===== config.mk =====
export PLATFORM = asap7
export DESIGN_NAME = sa_feeder_4x4
export DESIGN_NICKNAME = d
export VERILOG_FILES = /design/src/rtl/sa_pkg.sv /design/src/rtl/sa_operand_buf.sv /design/src/rtl/sa_feeder_4x4.sv
export SDC_FILE = /design/constraint.sdc
export NUM_CORES = 1
export LEC_CHECK = 0
export BUFFER_PORTS_ARGS = -buffer_cell BUFx3_ASAP7_75t_R
export CORE_ASPECT_RATIO = 1.75
export CORE_MARGIN = 1
export CORE_UTILIZATION = 40
export CORNER = BC
export DETAILED_ROUTE_END_ITERATION = 16
export GPL_ROUTABILITY_DRIVEN = 0
export PLACE_DENSITY = 0.69
export SLEW_MARGIN = 30
export SYNTH_ARGS = -nofsm -noshare
export SYNTH_HDL_FRONTEND = slang
export SYNTH_SLANG_ARGS = --single-unit

===== constraint.sdc =====
# times in ps, capacitances in fF
create_clock -name clk_i -period 240 [get_ports clk_i]
set_input_delay 48 -clock clk_i [delete_from_list [all_inputs] [get_ports clk_i]]
set_output_delay 48 -clock clk_i [all_outputs]
set_load 2 [all_outputs]

===== src/rtl/sa_pkg.sv =====
// Shared types and constants for the 4x4 systolic input-skew feeder.
package sa_pkg;

  localparam int DW     = 32;
  localparam int N      = 4;
  // Beat index 0..N-1 and stream step 0..2N-2 counter widths.
  localparam int KW     = $clog2(N);
  localparam int TW     = $clog2(2 * N - 1);
  localparam int T_LAST = 2 * N - 2;

  typedef logic [DW-1:0] word_t;
  typedef word_t [0:N-1] lane_vec_t;

  typedef enum logic [1:0] {
    IDLE   = 2'd0,
    LOAD   = 2'd1,
    STREAM = 2'd2,
    DRAIN  = 2'd3
  } feed_state_t;

endpackage


===== src/rtl/sa_operand_buf.sv =====
// 4x4 operand register file. Beat k writes mem[lane][k] for every lane;
// for A that is column k, for B (row k arrives per beat) that stores B
// transposed, so both operands read back as mem[lane][step - lane].
module sa_operand_buf
  import sa_pkg::*;
(
  input  logic          clk_i,
  input  logic          wr_en_i,
  input  logic [KW-1:0] wr_idx_i,
  input  lane_vec_t     wr_data_i,
  input  logic [TW-1:0] step_i,
  output lane_vec_t     rd_data_o
);

  // Contents are don't-care after reset, so the array carries no reset.
  word_t mem_q [N][N];

  logic [TW-1:0] diff;

  // Column write: one element per lane at position wr_idx_i.
  always_ff @(posedge clk_i) begin
    if (wr_en_i) begin
      for (int lane = 0; lane < N; lane++) begin
        mem_q[lane][wr_idx_i] <= wr_data_i[lane];
      end
    end
  end

  // Skewed read: lane i returns element [i][step-i], zero outside 0..N-1.
  always_comb begin
    rd_data_o = '0;
    diff      = '0;
    for (int lane = 0; lane < N; lane++) begin
      diff = step_i - TW'(lane);
      if ((step_i >= TW'(lane)) && (diff <= TW'(N - 1))) begin
        rd_data_o[lane] = mem_q[lane][diff[KW-1:0]];
      end
    end
  end

endmodule


===== src/rtl/sa_feeder_4x4.sv =====
// Input-skew feeder: loads a 4x4 A/B operand pair in four valid/ready beats,
// replays them diagonally skewed into the tile, holds ARR_EN through a zero
// drain window, then pulses DONE for one cycle.
//
// Handshake: a beat transfers on a rising edge where in_valid_i and
// in_ready_o are both high. in_ready_o depends on state only (IDLE/LOAD),
// never on in_valid_i, and is low while reset is asserted.
module sa_feeder_4x4
  import sa_pkg::*;
#(
  parameter int DRAIN_CYC = 7
) (
  input  logic        clk_i,
  input  logic        rst_ni,
  input  logic        in_valid_i,
  output logic        in_ready_o,
  input  lane_vec_t   in_a_i,
  input  lane_vec_t   in_b_i,
  output lane_vec_t   row_y_o,
  output lane_vec_t   col_y_o,
  output logic        arr_en_o,
  output logic        busy_o,
  output logic        done_o,
  output feed_state_t state_o
);

  localparam int unsigned D_LAST = (DRAIN_CYC > 0) ? DRAIN_CYC - 1 : 0;
  localparam int          DCW    = (D_LAST > 0) ? $clog2(D_LAST + 1) : 1;

  feed_state_t    state_q;
  logic [KW-1:0]  k_q;
  logic [TW-1:0]  t_q;
  logic [DCW-1:0] d_q;
  logic           ready_q;
  logic           arr_en_q;
  logic           done_q;
  lane_vec_t      row_q;
  lane_vec_t      col_q;

  logic           accept;
  logic [TW-1:0]  rd_step;
  lane_vec_t      rd_a;
  lane_vec_t      rd_b;

  assign accept     = in_valid_i & ready_q;
  assign in_ready_o = ready_q;
  assign busy_o     = (state_q != IDLE);
  assign arr_en_o   = arr_en_q;
  assign done_o     = done_q;
  assign row_y_o    = row_q;
  assign col_y_o    = col_q;
  assign state_o    = state_q;

  // Read address is the step being entered on the next edge:
  // 0 when leaving LOAD, t+1 while streaming.
  always_comb begin
    rd_step = '0;
    if (state_q == STREAM) begin
      rd_step = t_q + TW'(1);
    end
  end

  sa_operand_buf u_buf_a (
    .clk_i     (clk_i),
    .wr_en_i   (accept),
    .wr_idx_i  (k_q),
    .wr_data_i (in_a_i),
    .step_i    (rd_step),
    .rd_data_o (rd_a)
  );

  sa_operand_buf u_buf_b (
    .clk_i     (clk_i),
    .wr_en_i   (accept),
    .wr_idx_i  (k_q),
    .wr_data_i (in_b_i),
    .step_i    (rd_step),
    .rd_data_o (rd_b)
  );

  // Load/stream/drain sequencer with registered tile-facing outputs.
  always_ff @(posedge clk_i or negedge rst_ni) begin
    if (!rst_ni) begin
      state_q  <= IDLE;
      k_q      <= '0;
      t_q      <= '0;
      d_q      <= '0;
      ready_q  <= 1'b0;
      arr_en_q <= 1'b0;
      done_q   <= 1'b0;
      row_q    <= '0;
      col_q    <= '0;
    end else begin
      done_q <= 1'b0;
      case (state_q)
        IDLE: begin
          ready_q <= 1'b1;
          if (accept) begin
            k_q     <= KW'(1);
            state_q <= LOAD;
          end
        end
        LOAD: begin
          if (accept) begin
            k_q <= k_q + KW'(1);
            if (k_q == KW'(N - 1)) begin
              state_q  <= STREAM;
              t_q      <= '0;
              ready_q  <= 1'b0;
              arr_en_q <= 1'b1;
              row_q    <= rd_a;
              col_q    <= rd_b;
            end
          end
        end
        STREAM: begin
          if (t_q == TW'(T_LAST)) begin
            t_q   <= '0;
            row_q <= '0;
            col_q <= '0;
            if (DRAIN_CYC == 0) begin
              state_q  <= IDLE;
              done_q   <= 1'b1;
              arr_en_q <= 1'b0;
              ready_q  <= 1'b1;
            end else begin
              state_q <= DRAIN;
              d_q     <= '0;
            end
          end else begin
            t_q   <= t_q + TW'(1);
            row_q <= rd_a;
            col_q <= rd_b;
          end
        end
        DRAIN: begin
          if (d_q == DCW'(D_LAST)) begin
            d_q      <= '0;
            state_q  <= IDLE;
            done_q   <= 1'b1;
            arr_en_q <= 1'b0;
            ready_q  <= 1'b1;
          end else begin
            d_q <= d_q + DCW'(1);
          end
        end
        default: state_q <= IDLE;
      endcase
    end
  end

endmodule


==> results.ini, run 1 <==
[critical_path]
critical_path_class = flop to flop
arrival_ps = 318
cp_max_fo = 20
worstPathRequired_ps = 308
reg2reg_depth = 7
crit_path_start_kind = flop
end_kind = flop

[global_route]
grt_max_degree = 75
grt_pass1_wl_mm = 28.9
grt_pass1_vias = 51315
grt_overflow = 0
grt_use_total = 0.108

[cts]
clockBufferDepth = 3
root_buffer = BUFx16f
cts-htree-levels = 2
cts-buffers-inserted = 59
clkSlewWorstSetupHoldPaths_ps = 17
cts_tree = done
cts_sinks = 1293
clk_latency_ps = 82

[cells_and_area]
final_common_cell = AO21x1
drive_above_1_share = 0.365
area_delta_synth_final_pct = 25.8
layout.nets = 7274
diodes = 0
final_area_um2 = 956
final_cell_mix = AO21x1 (1,096), BUFx2 (1,076), NOR2x1 (1,024), DFFHQNx1 (1,024), BUFx3 (691)

[logic_synthesis]
ys_ff_latch = 1293
synth.top_cell.area_share = 0.393
yosys.area.top_type = DFFHQNx1
avgSynthCellArea_um2 = 0.146
ys_warn_count = 1
synth_cell_types = 32
yosysSeqAreaShare = 0.527
netlist_area_um2 = 760
synthCells = 5187
synth_area_leaders = DFFHQNx1 (39%), DFFASRHQNx1 (13%), AO21x1 (13%), NOR2x1 (12%), BUFx2 (3.7%)

[flow_run]
cap_violations = 0

[route]
drc = 0
ant_nets = 0
wl_mm = 19.6
firstDrtPassIters = 4
dr.first_iter.drc_count = 1255
detail_route.vias_per_cell = 7.27
wl_per_cell_um = 2.59
vias = 55248

[floorplan]
die_h_um = 59.7
initial_utilization = 0.402
placementRows = 213
fp.coreArea_um2 = 1890
ios = 521
die_w_um = 34.9
dieArea_um2 = 2080

[placement]
hpwl_mm = 12.7
port_buffers = 520
dpl_cell_area_um2 = 834

[pwr]
power.density_nw_per_um2 = 43500
ir_drop_mv = 24.1
leakagePower_nw = 555

[min_path]
hold_class = input pin to flop
holdPathStages = 4

[timing]
finalClockSkew_ps = 12.2
hold_violations = 0
fin_crit_ps = 250
timing.final.crit_share = 1.04
worst_hold_slack_ps = 13.4
setup_violations = 60
grt_setup_unrepaired = yes
worst_slack_ps = -9.83
drv_slew = 0
timing.fmax_ghz = 4.00
relSlewSlack = 0.469
worstMarginPinSlew_ps = 170

[status]
status = finished, violations left
violations = negative setup slack

-- layer usage --
layer  vias to the layer above  track usage  routed length, um
M4                         300       0.0215               1950
M5                           0       0.0167                423
M6                           0            0                  0
M3                        3278        0.235              10100
M1                       21053            -                  -
M2                       30617        0.249               7190
M7                           -            0                  0
-- power breakdown --
group / leakage, nW / total (W) / switching [W] / internal, W
Combinational: 335 / 0.0169 / 0.00746 / 0.00940
Clock: 32.1 / 0.00668 / 0.00296 / 0.00373
Sequential: 189 / 0.0180 / 0.00287 / 0.0152
Total: 555 / 0.0416 / 0.0133 / 0.0283
-- per-stage QoR --
step,setup WS [ps],utilization,total power (W),TNS [ps],instances
floorplan,20.3,-,0.0303,0,5455
global placement,0.237,0.441,0.0331,0,6370
detailed placement,2.76,0.441,0.0333,0,6370
CTS,-7.18,0.500,0.0412,-79.1,7552
global route,-15.5,0.505,0.0428,-1157,7599
finish,-9.83,0.505,0.0416,-170,7599
-- Yosys cell counts --
library cell and count:
AO21x1 1096, NOR2x1 1028, DFFHQNx1 1024, BUFx2 384, DFFASRHQNx1 269, INVx1 269, AND2x2 197, AO221x1 191
OAI21x1 129, OR3x1 73, OA21x2 71, OAI22x1 67, OR2x2 67, AOI22x1 65, OA211x2 64, OA222x2 64
OA22x2 64, BUFx3 19, NAND2x1 11, BUFx6f 8, AND3x1 5, BUFx4f 5, AND4x1 4, OR4x1 3
BUFx12f 2, INVx2 2, AO32x1 1, AOI21x1 1, NAND2x2 1, OR5x2 1, TIEHIx1 1, XNOR2x2 1
-- critical path, cell delays in order (launching register included) --
cell and delay (ps):
DFFASRHQNx1 56, BUFx3 23, OR5x2 48, NAND2x2 20, BUFx6f 21, BUFx12f 18, OA211x2 24, AOI22x1 9
-- worst paths after layout --
| check | from | endpoint | slack, ps |
|---|---|---|---|
| setup / recovery | state_o[0]$_DFFE_PN0P_ | col_y_o[60]$_DFFE_PN0P_ | -10 |
| hold / removal | in_a_i[31] | u_buf_a.mem_q[3][127]$_DFFE_PP_ | 13 |
| setup reg to reg | state_o[0]$_DFFE_PN0P_ | col_y_o[60]$_DFFE_PN0P_ | -10 |
| hold reg to reg | row_y_o[72]$_DFFE_PN0P_ | row_y_o[72]$_DFFE_PN0P_ | 38 |
| max in group asynchronous | rst_ni | row_y_o[122]$_DFFE_PN0P_ | 119 |
| min in group asynchronous | rst_ni | row_y_o[5]$_DFFE_PN0P_ | 22 |
-- state kept, by name (all words and copies together) (netlist names), 2 cells and up --
| signal | flops |
|---|---|
| col_y_o | 128 |
| d_q | 3 |
| k_q | 2 |
| row_y_o | 128 |
| state_o | 2 |
| t_q | 3 |
| u_buf_a.mem_q | 512 |
| u_buf_b.mem_q | 512 |
-- layout make-up --
class,count,area (um^2)
inverters,271,12.0
fillers,8671,935
multi-input cells,3205,317
clock buffers,86,29.2
clock inverters,26,4.14
well taps,533,15.5
flip-flops and latches,1293,401
tie cells,269,11.8
repair buffers,1916,166
-- logic make-up (layout without fill, tap and decap cells) --
group / Yosys count / after routing / share of synthesized area
AOI/OAI and AO/OA: 1813 / 1813 / 0.255
buffers and inverters: 689 / 2299 / 0.0577
xor gates and xnor gates: 1 / 1 / 0.000211
DFF: 1293 / 1293 / 0.527
other: 1 / 269 / 0.0000576
and+or+nand+nor: 1390 / 1391 / 0.160
-- what timing repair did --
action,4_1_cts,5_1_grt
setup buffers,3,37
hold buffers,1067,0
endpoints found under the hold margin,1103,0
pin swaps,0,48
cloned,0,10
setup endpoints to repair,75,306
resized for setup,13,94
(Power assumes the default switching activity.)
==> run 2, diff against run 1 <==
--- a/config.mk
+++ b/config.mk
@@ -16,4 +16,7 @@
 export SLEW_MARGIN = 30
 export SYNTH_ARGS = -nofsm -noshare
 export SYNTH_HDL_FRONTEND = slang
+export SYNTH_HIERARCHICAL = 1
+export SYNTH_MINIMUM_KEEP_SIZE = 0
 export SYNTH_SLANG_ARGS = --single-unit
+export TNS_END_PERCENT = 20
==> results.ini, run 2 <==
[logic_synthesis]
ys_async_sr_fraction = 0.208  ; unchanged
ys_ff_latch = 1293  ; unchanged
synth.top_cell.area_share = 0.318  ; -0.0749
yosysSeqAreaShare = 0.427  ; -0.101
synth_commonest_cells = INVx1 (1,172), DFFHQNx1 (1,024), OA21x2 (770)
synth_most_common_cell = INVx1
synthFlopType = DFFHQNx1
yosys.area.top_type = DFFHQNx1
synth_area_leaders = DFFHQNx1 (32%), DFFASRHQNx1 (11%), OA21x2 (8.4%), OA211x2 (6.4%), INVx1 (5.5%)
synthCells = 7346  ; +42%
avgSynthCellArea_um2 = 0.128  ; -13%
ys_warn_count = 34  ; +33
netlist_area_um2 = 939  ; +24%
synth_cell_types = 34  ; +6.3%

[placement]
hpwl_mm = 18.5  ; +46%
port_buffers = 520  ; unchanged
placed_cells = 8492  ; +33%
dpl_cell_area_um2 = 1010  ; +21%

[critical_path]
arrival_ps = 374  ; +56 ps
worstPathBufferInverterCount = 6  ; +3
critical_path_class = flop to flop
crit_path_cell_trace = BUFx3, INVx4, AND2x4, OA21x2, BUFx6f, BUFx12f, BUFx6f, XOR2x2, BUFx6f, OA21x2, AND2x2, AO22x2, AO221x2
slowest_stage = DFFASRHQNx1
cpMostUsedCell = BUFx6f
crit_path_start_kind = flop
crit-reg2reg-launch = state_o[1]$_DFFE_PN0P_
cp_top_family = buffers and inverters
cp_max_fo = 7  ; -65%
worstPathRequired_ps = 304  ; -4 ps
max_stage_delay_ps = 47  ; -9 ps
startpoint = state_o[1]$_DFFE_PN0P_
end_kind = flop

[timing]
worstMarginPinSlew_ps = 360  ; +190 ps
setup_tns_ps = -17914  ; -17,745 ps
finalClockSkew_ps = 9.93  ; -2.26 ps
timing.fmax_ghz = 3.22  ; -20%
grt_setup_unrepaired = yes
hold_violations = 0  ; unchanged
worst_slack_ps = -70.6  ; -60.7 ps
setup_violations = 491  ; +720%
relSlewSlack = -0.126  ; -0.595
timing.final.crit_share = 1.29  ; +0.253
drv_slew = 43  ; +43
worst_hold_slack_ps = 12.7  ; -0.725 ps
fin_crit_ps = 311  ; +60.7 ps

[cts]
clockBufferDepth = 3  ; unchanged
cts_tree = done
root_buffer = BUFx16f
clkSlewWorstSetupHoldPaths_ps = 21  ; +4 ps
cts-buffers-inserted = 60  ; +1.7%
clk_latency_ps = 81  ; about the same
cts-htree-levels = 2  ; unchanged
cts_sinks = 1293  ; unchanged

[pwr]
ir_drop_mv = 15.9  ; -34%
power.density_nw_per_um2 = 41000  ; -5.8%
p_total_w = 0.0462  ; +11%
leakagePower_nw = 714  ; +29%

[min_path]
hp-start = in_a_i[94]
hold_class = input pin to flop

[route]
wl_mm = 28.0  ; +43%
wl_m2_mm = 9.68  ; +35%
wl_m4_mm = 3.11  ; +59%
drc = 0  ; unchanged
wl_per_cell_um = 2.92  ; +13%
ant_nets = 0  ; unchanged
firstDrtPassIters = 5  ; +1
dr.first_iter.drc_count = 2080  ; +66%
m3_wirelength_mm = 14.6  ; +45%
vias = 75921  ; +37%
detail_route.vias_per_cell = 7.91  ; +8.8%

[cells_and_area]
drive_above_1_share = 0.460  ; +0.0945
area_delta_synth_final_pct = 20.2
final_common_cell = INVx1
diodes = 0  ; unchanged
layout.nets = 9217  ; +27%
final_area_um2 = 1130  ; +18%
num-fill-cells = 11127  ; +28%
final_cell_mix = INVx1 (1,164), DFFHQNx1 (1,024), BUFx2 (915)
multi_input_area_um2 = 427  ; +35%
seqCellArea_um2 = 401  ; unchanged
instances_no_fill = 9602  ; +26%
reg_top3 = u_buf_a/mem_q (512), u_buf_b/mem_q (512)

[floorplan]
dieArea_um2 = 2550  ; +22%
placementRows = 237  ; +11%
die_h_um = 66.1  ; +11%
ios = 521  ; unchanged
fp.coreArea_um2 = 2340  ; +24%
die_w_um = 38.6  ; +11%
initial_utilization = 0.401  ; -0.000421

[status]
violations = max-slew violations, negative setup slack
status = finished, violations left

[flow_run]
cap_violations = 0  ; unchanged

[global_route]
grt_max_degree = 100  ; +33%
grt_use_total = 0.125  ; +0.0173
grt_pass1_vias = 68309  ; +33%
grt_pass1_wl_mm = 40.2  ; +39%
grt_overflow = 0  ; unchanged

==> run 2: changes by cell type after synthesis, sizes merged, moves of 187 or more <==
cell   before   now
AND4        4   260
AO21     1096   519
BUF       418   715
INV       271  1175
NAND2      12   518
NOR2     1028   261
OA21       71   770
OA211      64   514
OR3        73   260
OR4         3   256
==> run 2: final timing paths <==
check	cells after the start	end	slack (ps)
setup reg to reg	13	row_y_o[62]$_DFFE_PN0P_	-71
min in group asynchronous	4	col_y_o[34]$_DFFE_PN0P_	23
hold / removal	4	u_buf_a/mem_q[1][126]$_DFFE_PP_	13
max in group asynchronous	6	row_y_o[121]$_DFFE_PN0P_	115
setup / recovery	13	row_y_o[62]$_DFFE_PN0P_	-71
hold reg to reg	1	arr_en_o$_DFFE_PN0P_	39
==> run 2: worst register-to-register path, delay by kind of cell (launching register included) <==
kind | cells | stage delay [ps]
buffers and inverters | 6 | 99
AO/OA/AOI/OAI | 4 | 82
flip-flops | 1 | 47
XOR/XNOR | 1 | 38
AND/OR/NAND/NOR | 2 | 29
==> run 2: metrics by stage <==
step / utilization / setup slack, ps
after floorplan: - / -35.2
after global placement: 0.430 / -60.2
after detailed placement: 0.430 / -59.0
after CTS: 0.478 / -67.2
after global routing: 0.482 / -75.5
final: 0.482 / -70.6
==> run 2: repair_timing <==
action,4_1_cts,5_1_grt
hold buffers,910,0
setup buffers,24,25
gates resized for setup,165,103
pin swaps,42,40
endpoints found under the setup margin,260,727
endpoints found under the hold margin,1072,0
cloned,17,21
==> run 2: where the power goes <==
group	switching (W)	internal, W	total (W)
Clock	0.00303	0.00388	0.00691
Combinational	0.0111	0.0116	0.0227
Sequential	0.00205	0.0146	0.0167
Total	0.0161	0.0301	0.0462
==> run 2: logic make-up (layout without fill, tap and decap cells) <==
logic type	after synthesis	count (layout)	share of synthesized area
xor gates and xnor gates	7	7	0.00120
DFF	1293	1293	0.427
buffers and inverters	1890	3285	0.120
AOI/OAI and AO/OA	2253	2253	0.267
other	1	269	0.0000466
and+or+nand+nor	1902	1902	0.185
==> run 2: area by class of cell <==
class | instances | share of cell area
clock inverter | 28 | 0.00357
timing repair buffer | 1997 | 0.164
tie | 269 | 0.0104
sequential | 1293 | 0.355
clock buffer | 85 | 0.0269
inverter | 1175 | 0.0459
tap | 593 | 0.0153
multi-input combinational | 4162 | 0.379
==> run 2: routing by layer <==
layer / vias up / track usage / share of wire
M7: - / 0 / 0
M6: 0 / 0 / 0
M5: 0 / 0.0202 / 0.022
M4: 417 / 0.0311 / 0.11
M3: 5582 / 0.280 / 0.52
M2: 41951 / 0.273 / 0.35
M1: 27971 / - / -
==> run 3, diff against run 2 <==
==> constraint.sdc (replaced) <==
# times in ps, capacitances in fF
create_clock -name clk_i -period 240 [get_ports clk_i]
set_input_delay 48 -clock clk_i [delete_from_list [all_inputs] [get_ports clk_i]]
set_output_delay 48 -clock clk_i [all_outputs]
set_load 0.5 [all_outputs]
==> results.ini, run 3 (synthesized netlist as in run 2, its figures left out) <==
[status]
status = finished, violations left
violations = negative setup slack

[pwr]
swShare = 0.347  ; -0.00241
seqPwrFrac = 0.365  ; +0.004
power.internal_w = 0.0299  ; -0.71%
ir_drop_mv = 15.0  ; -5.9%
power.switching_w = 0.0159  ; -1.8%
power_frac_comb = 0.483  ; -0.007
power.density_nw_per_um2 = 40600  ; -0.83%
p_clk_frac = 0.151  ; +0.002
p_total_w = 0.0457  ; -1.1%
leakagePower_nw = 712  ; -0.26%

[floorplan]
placementRows = 237  ; unchanged
ios = 521  ; unchanged
initial_utilization = 0.401  ; unchanged
fp.coreArea_um2 = 2340  ; unchanged
dieArea_um2 = 2550  ; unchanged
die_w_um = 38.6  ; unchanged
die_h_um = 66.1  ; unchanged

[route]
wl_m2_mm = 9.94  ; +2.7%
wl_mm = 28.4  ; +1.4%
m3_wirelength_mm = 14.6  ; -0.11%
drc = 0  ; unchanged
ant_nets = 0  ; unchanged
detail_route.vias_per_cell = 7.97  ; +0.76%
vias = 76115  ; +0.26%
dr.first_iter.drc_count = 2243  ; +7.8%
wl_per_cell_um = 2.98  ; +1.9%
wl_m4_mm = 3.24  ; +4.1%
firstDrtPassIters = 5  ; unchanged

[placement]
port_buffers = 520  ; unchanged
place_ws_ps = -64.6  ; -5.58 ps
placed_cells = 8462  ; -0.35%
hpwl_mm = 18.2  ; -1.6%

[min_path]
holdPathStages = 4  ; unchanged
hold_class = input pin to flop
hp-start = in_a_i[12]

[critical_path]
worstPathRequired_ps = 304  ; about the same
max_stage_delay_ps = 50  ; +3 ps
critical_path_class = flop to flop
arrival_ps = 379  ; +4 ps
rrSetupSlack_ps = -74  ; -4 ps
crit-reg2reg-launch = t_q[1]$_DFFE_PN0P_
crit_path_start_kind = flop
reg2reg_depth = 13  ; unchanged
end_kind = flop
critical_path_depth = 13  ; unchanged
worstPathBufferInverterCount = 5  ; -1
startpoint = t_q[1]$_DFFE_PN0P_
cp_max_fo = 33  ; +26
cp_top_family = compound AO/OA/AOI/OAI gates
slowest_stage = DFFASRHQNx1
crit_path_cell_trace = INVx1, AND2x2, OA21x2, BUFx6f, BUFx6f, BUFx12f, BUFx12f, NAND2x1, OA211x2, OA21x2, AND2x2, AO22x1, AO221x2

[timing]
setup_violations = 436  ; -11%
relSlewSlack = 0.326  ; +0.452
fin_crit_ps = 314  ; +3.54 ps
worst_hold_slack_ps = 15.6  ; +2.90 ps
grt_setup_unrepaired = yes
hold_violations = 0  ; unchanged
timing.fmax_ghz = 3.18  ; -1.1%
worst_slack_ps = -74.1  ; -3.54 ps
finalClockSkew_ps = 11.1  ; +1.20 ps
worstMarginPinSlew_ps = 216  ; -145 ps
drv_slew = 0  ; -100%
timing.final.crit_share = 1.31  ; +0.0148

[cts]
cts_tree = done
clkSlewWorstSetupHoldPaths_ps = 17  ; -4 ps
cts-htree-levels = 2  ; unchanged
cts-buffers-inserted = 61  ; +1.7%
root_buffer = BUFx16f
cts_sinks = 1293  ; unchanged
clk_latency_ps = 81  ; about the same
clockBufferDepth = 3  ; unchanged

[cells_and_area]
instances_no_fill = 9554  ; -0.50%
seqCellArea_um2 = 401  ; unchanged
drive_above_1_share = 0.459  ; -0.000550
diodes = 0  ; unchanged
reg_top3 = u_buf_a/mem_q (512), u_buf_b/mem_q (512)
final_common_cell = INVx1
final_cell_mix = INVx1 (1,165), DFFHQNx1 (1,024), BUFx2 (897)
multi_input_area_um2 = 429  ; +0.30%
area_delta_synth_final_pct = 19.9
layout.nets = 9167  ; -0.54%
postLayoutCoreUtil = 0.481  ; -0.00118
num-fill-cells = 11282  ; +1.4%

[global_route]
grt_use_total = 0.126  ; +0.000488
grt_overflow = 0  ; unchanged
grt_pass1_vias = 67764  ; -0.80%
grt_pass1_wl_mm = 40.3  ; +0.14%
grt_max_degree = 98  ; -2.0%

[flow_run]
cap_violations = 0  ; unchanged

-- run 3: final cells by class --
class                   instances  share of cell area
inverters                    1175              0.0461
flip-flops and latches       1293               0.356
clock buffers                  89              0.0272
well taps                     593              0.0154
clock inverters                27             0.00321
tie cells                     269              0.0105
multi-input cells            4162               0.381
repair buffers               1946               0.161
-- run 3: power groups by stage --
stage	combinational, W	sequential, W	clock (W)
2_1_floorplan	0.0167	0.0167	0
3_5_place_dp	0.0202	0.0169	0
3_3_place_gp	0.0201	0.0169	0
6_report	0.0221	0.0167	0.00693
5_1_grt	0.0229	0.0168	0.00717
4_1_cts	0.0214	0.0167	0.00697
-- run 3: timing repair --
action / 4_1_cts / 5_1_grt
resized for setup: 120 / 170
setup buffers: 18 / 36
pin swaps: 12 / 59
setup endpoints to repair: 299 / 618
hold buffers: 888 / 0
cloned: 14 / 29
endpoints found under the hold margin: 1138 / 0
-- run 3: tightest hold or removal path: stages --
cell and delay, ps:
BUFx2 11, BUFx3 14, OR3x1 20, OA21x2 12
-- run 3: path summary, 6_finish.rpt --
| check | to |
|---|---|
| setup / recovery | col_y_o[88]$_DFFE_PN0P_ |
| hold / removal | u_buf_a/mem_q[3][76]$_DFFE_PP_ |
| setup reg to reg | col_y_o[88]$_DFFE_PN0P_ |
| hold reg to reg | arr_en_o$_DFFE_PN0P_ |
| max in group asynchronous | row_y_o[14]$_DFFE_PN0P_ |
| min in group asynchronous | col_y_o[64]$_DFFE_PN0P_ |
-- run 3: metrics by stage --
stage               area, um^2  setup TNS, ps
global placement          1000         -12556
global route              1130         -17201
CTS                       1110         -12624
finish                    1130         -14255
floorplan                  954          -6534
detailed placement        1000         -12264
-- run 3: per-layer routing --
| layer | part of all wire | vias up | GRT usage |
|---|---|---|---|
| M1 | - | 27873 | - |
| M2 | 0.35 | 42022 | 0.279 |
| M3 | 0.51 | 5777 | 0.278 |
| M4 | 0.11 | 441 | 0.0308 |
| M5 | 0.022 | 2 | 0.0181 |
| M6 | 0.000035 | 0 | 0 |
| M7 | 0 | - | 0 |
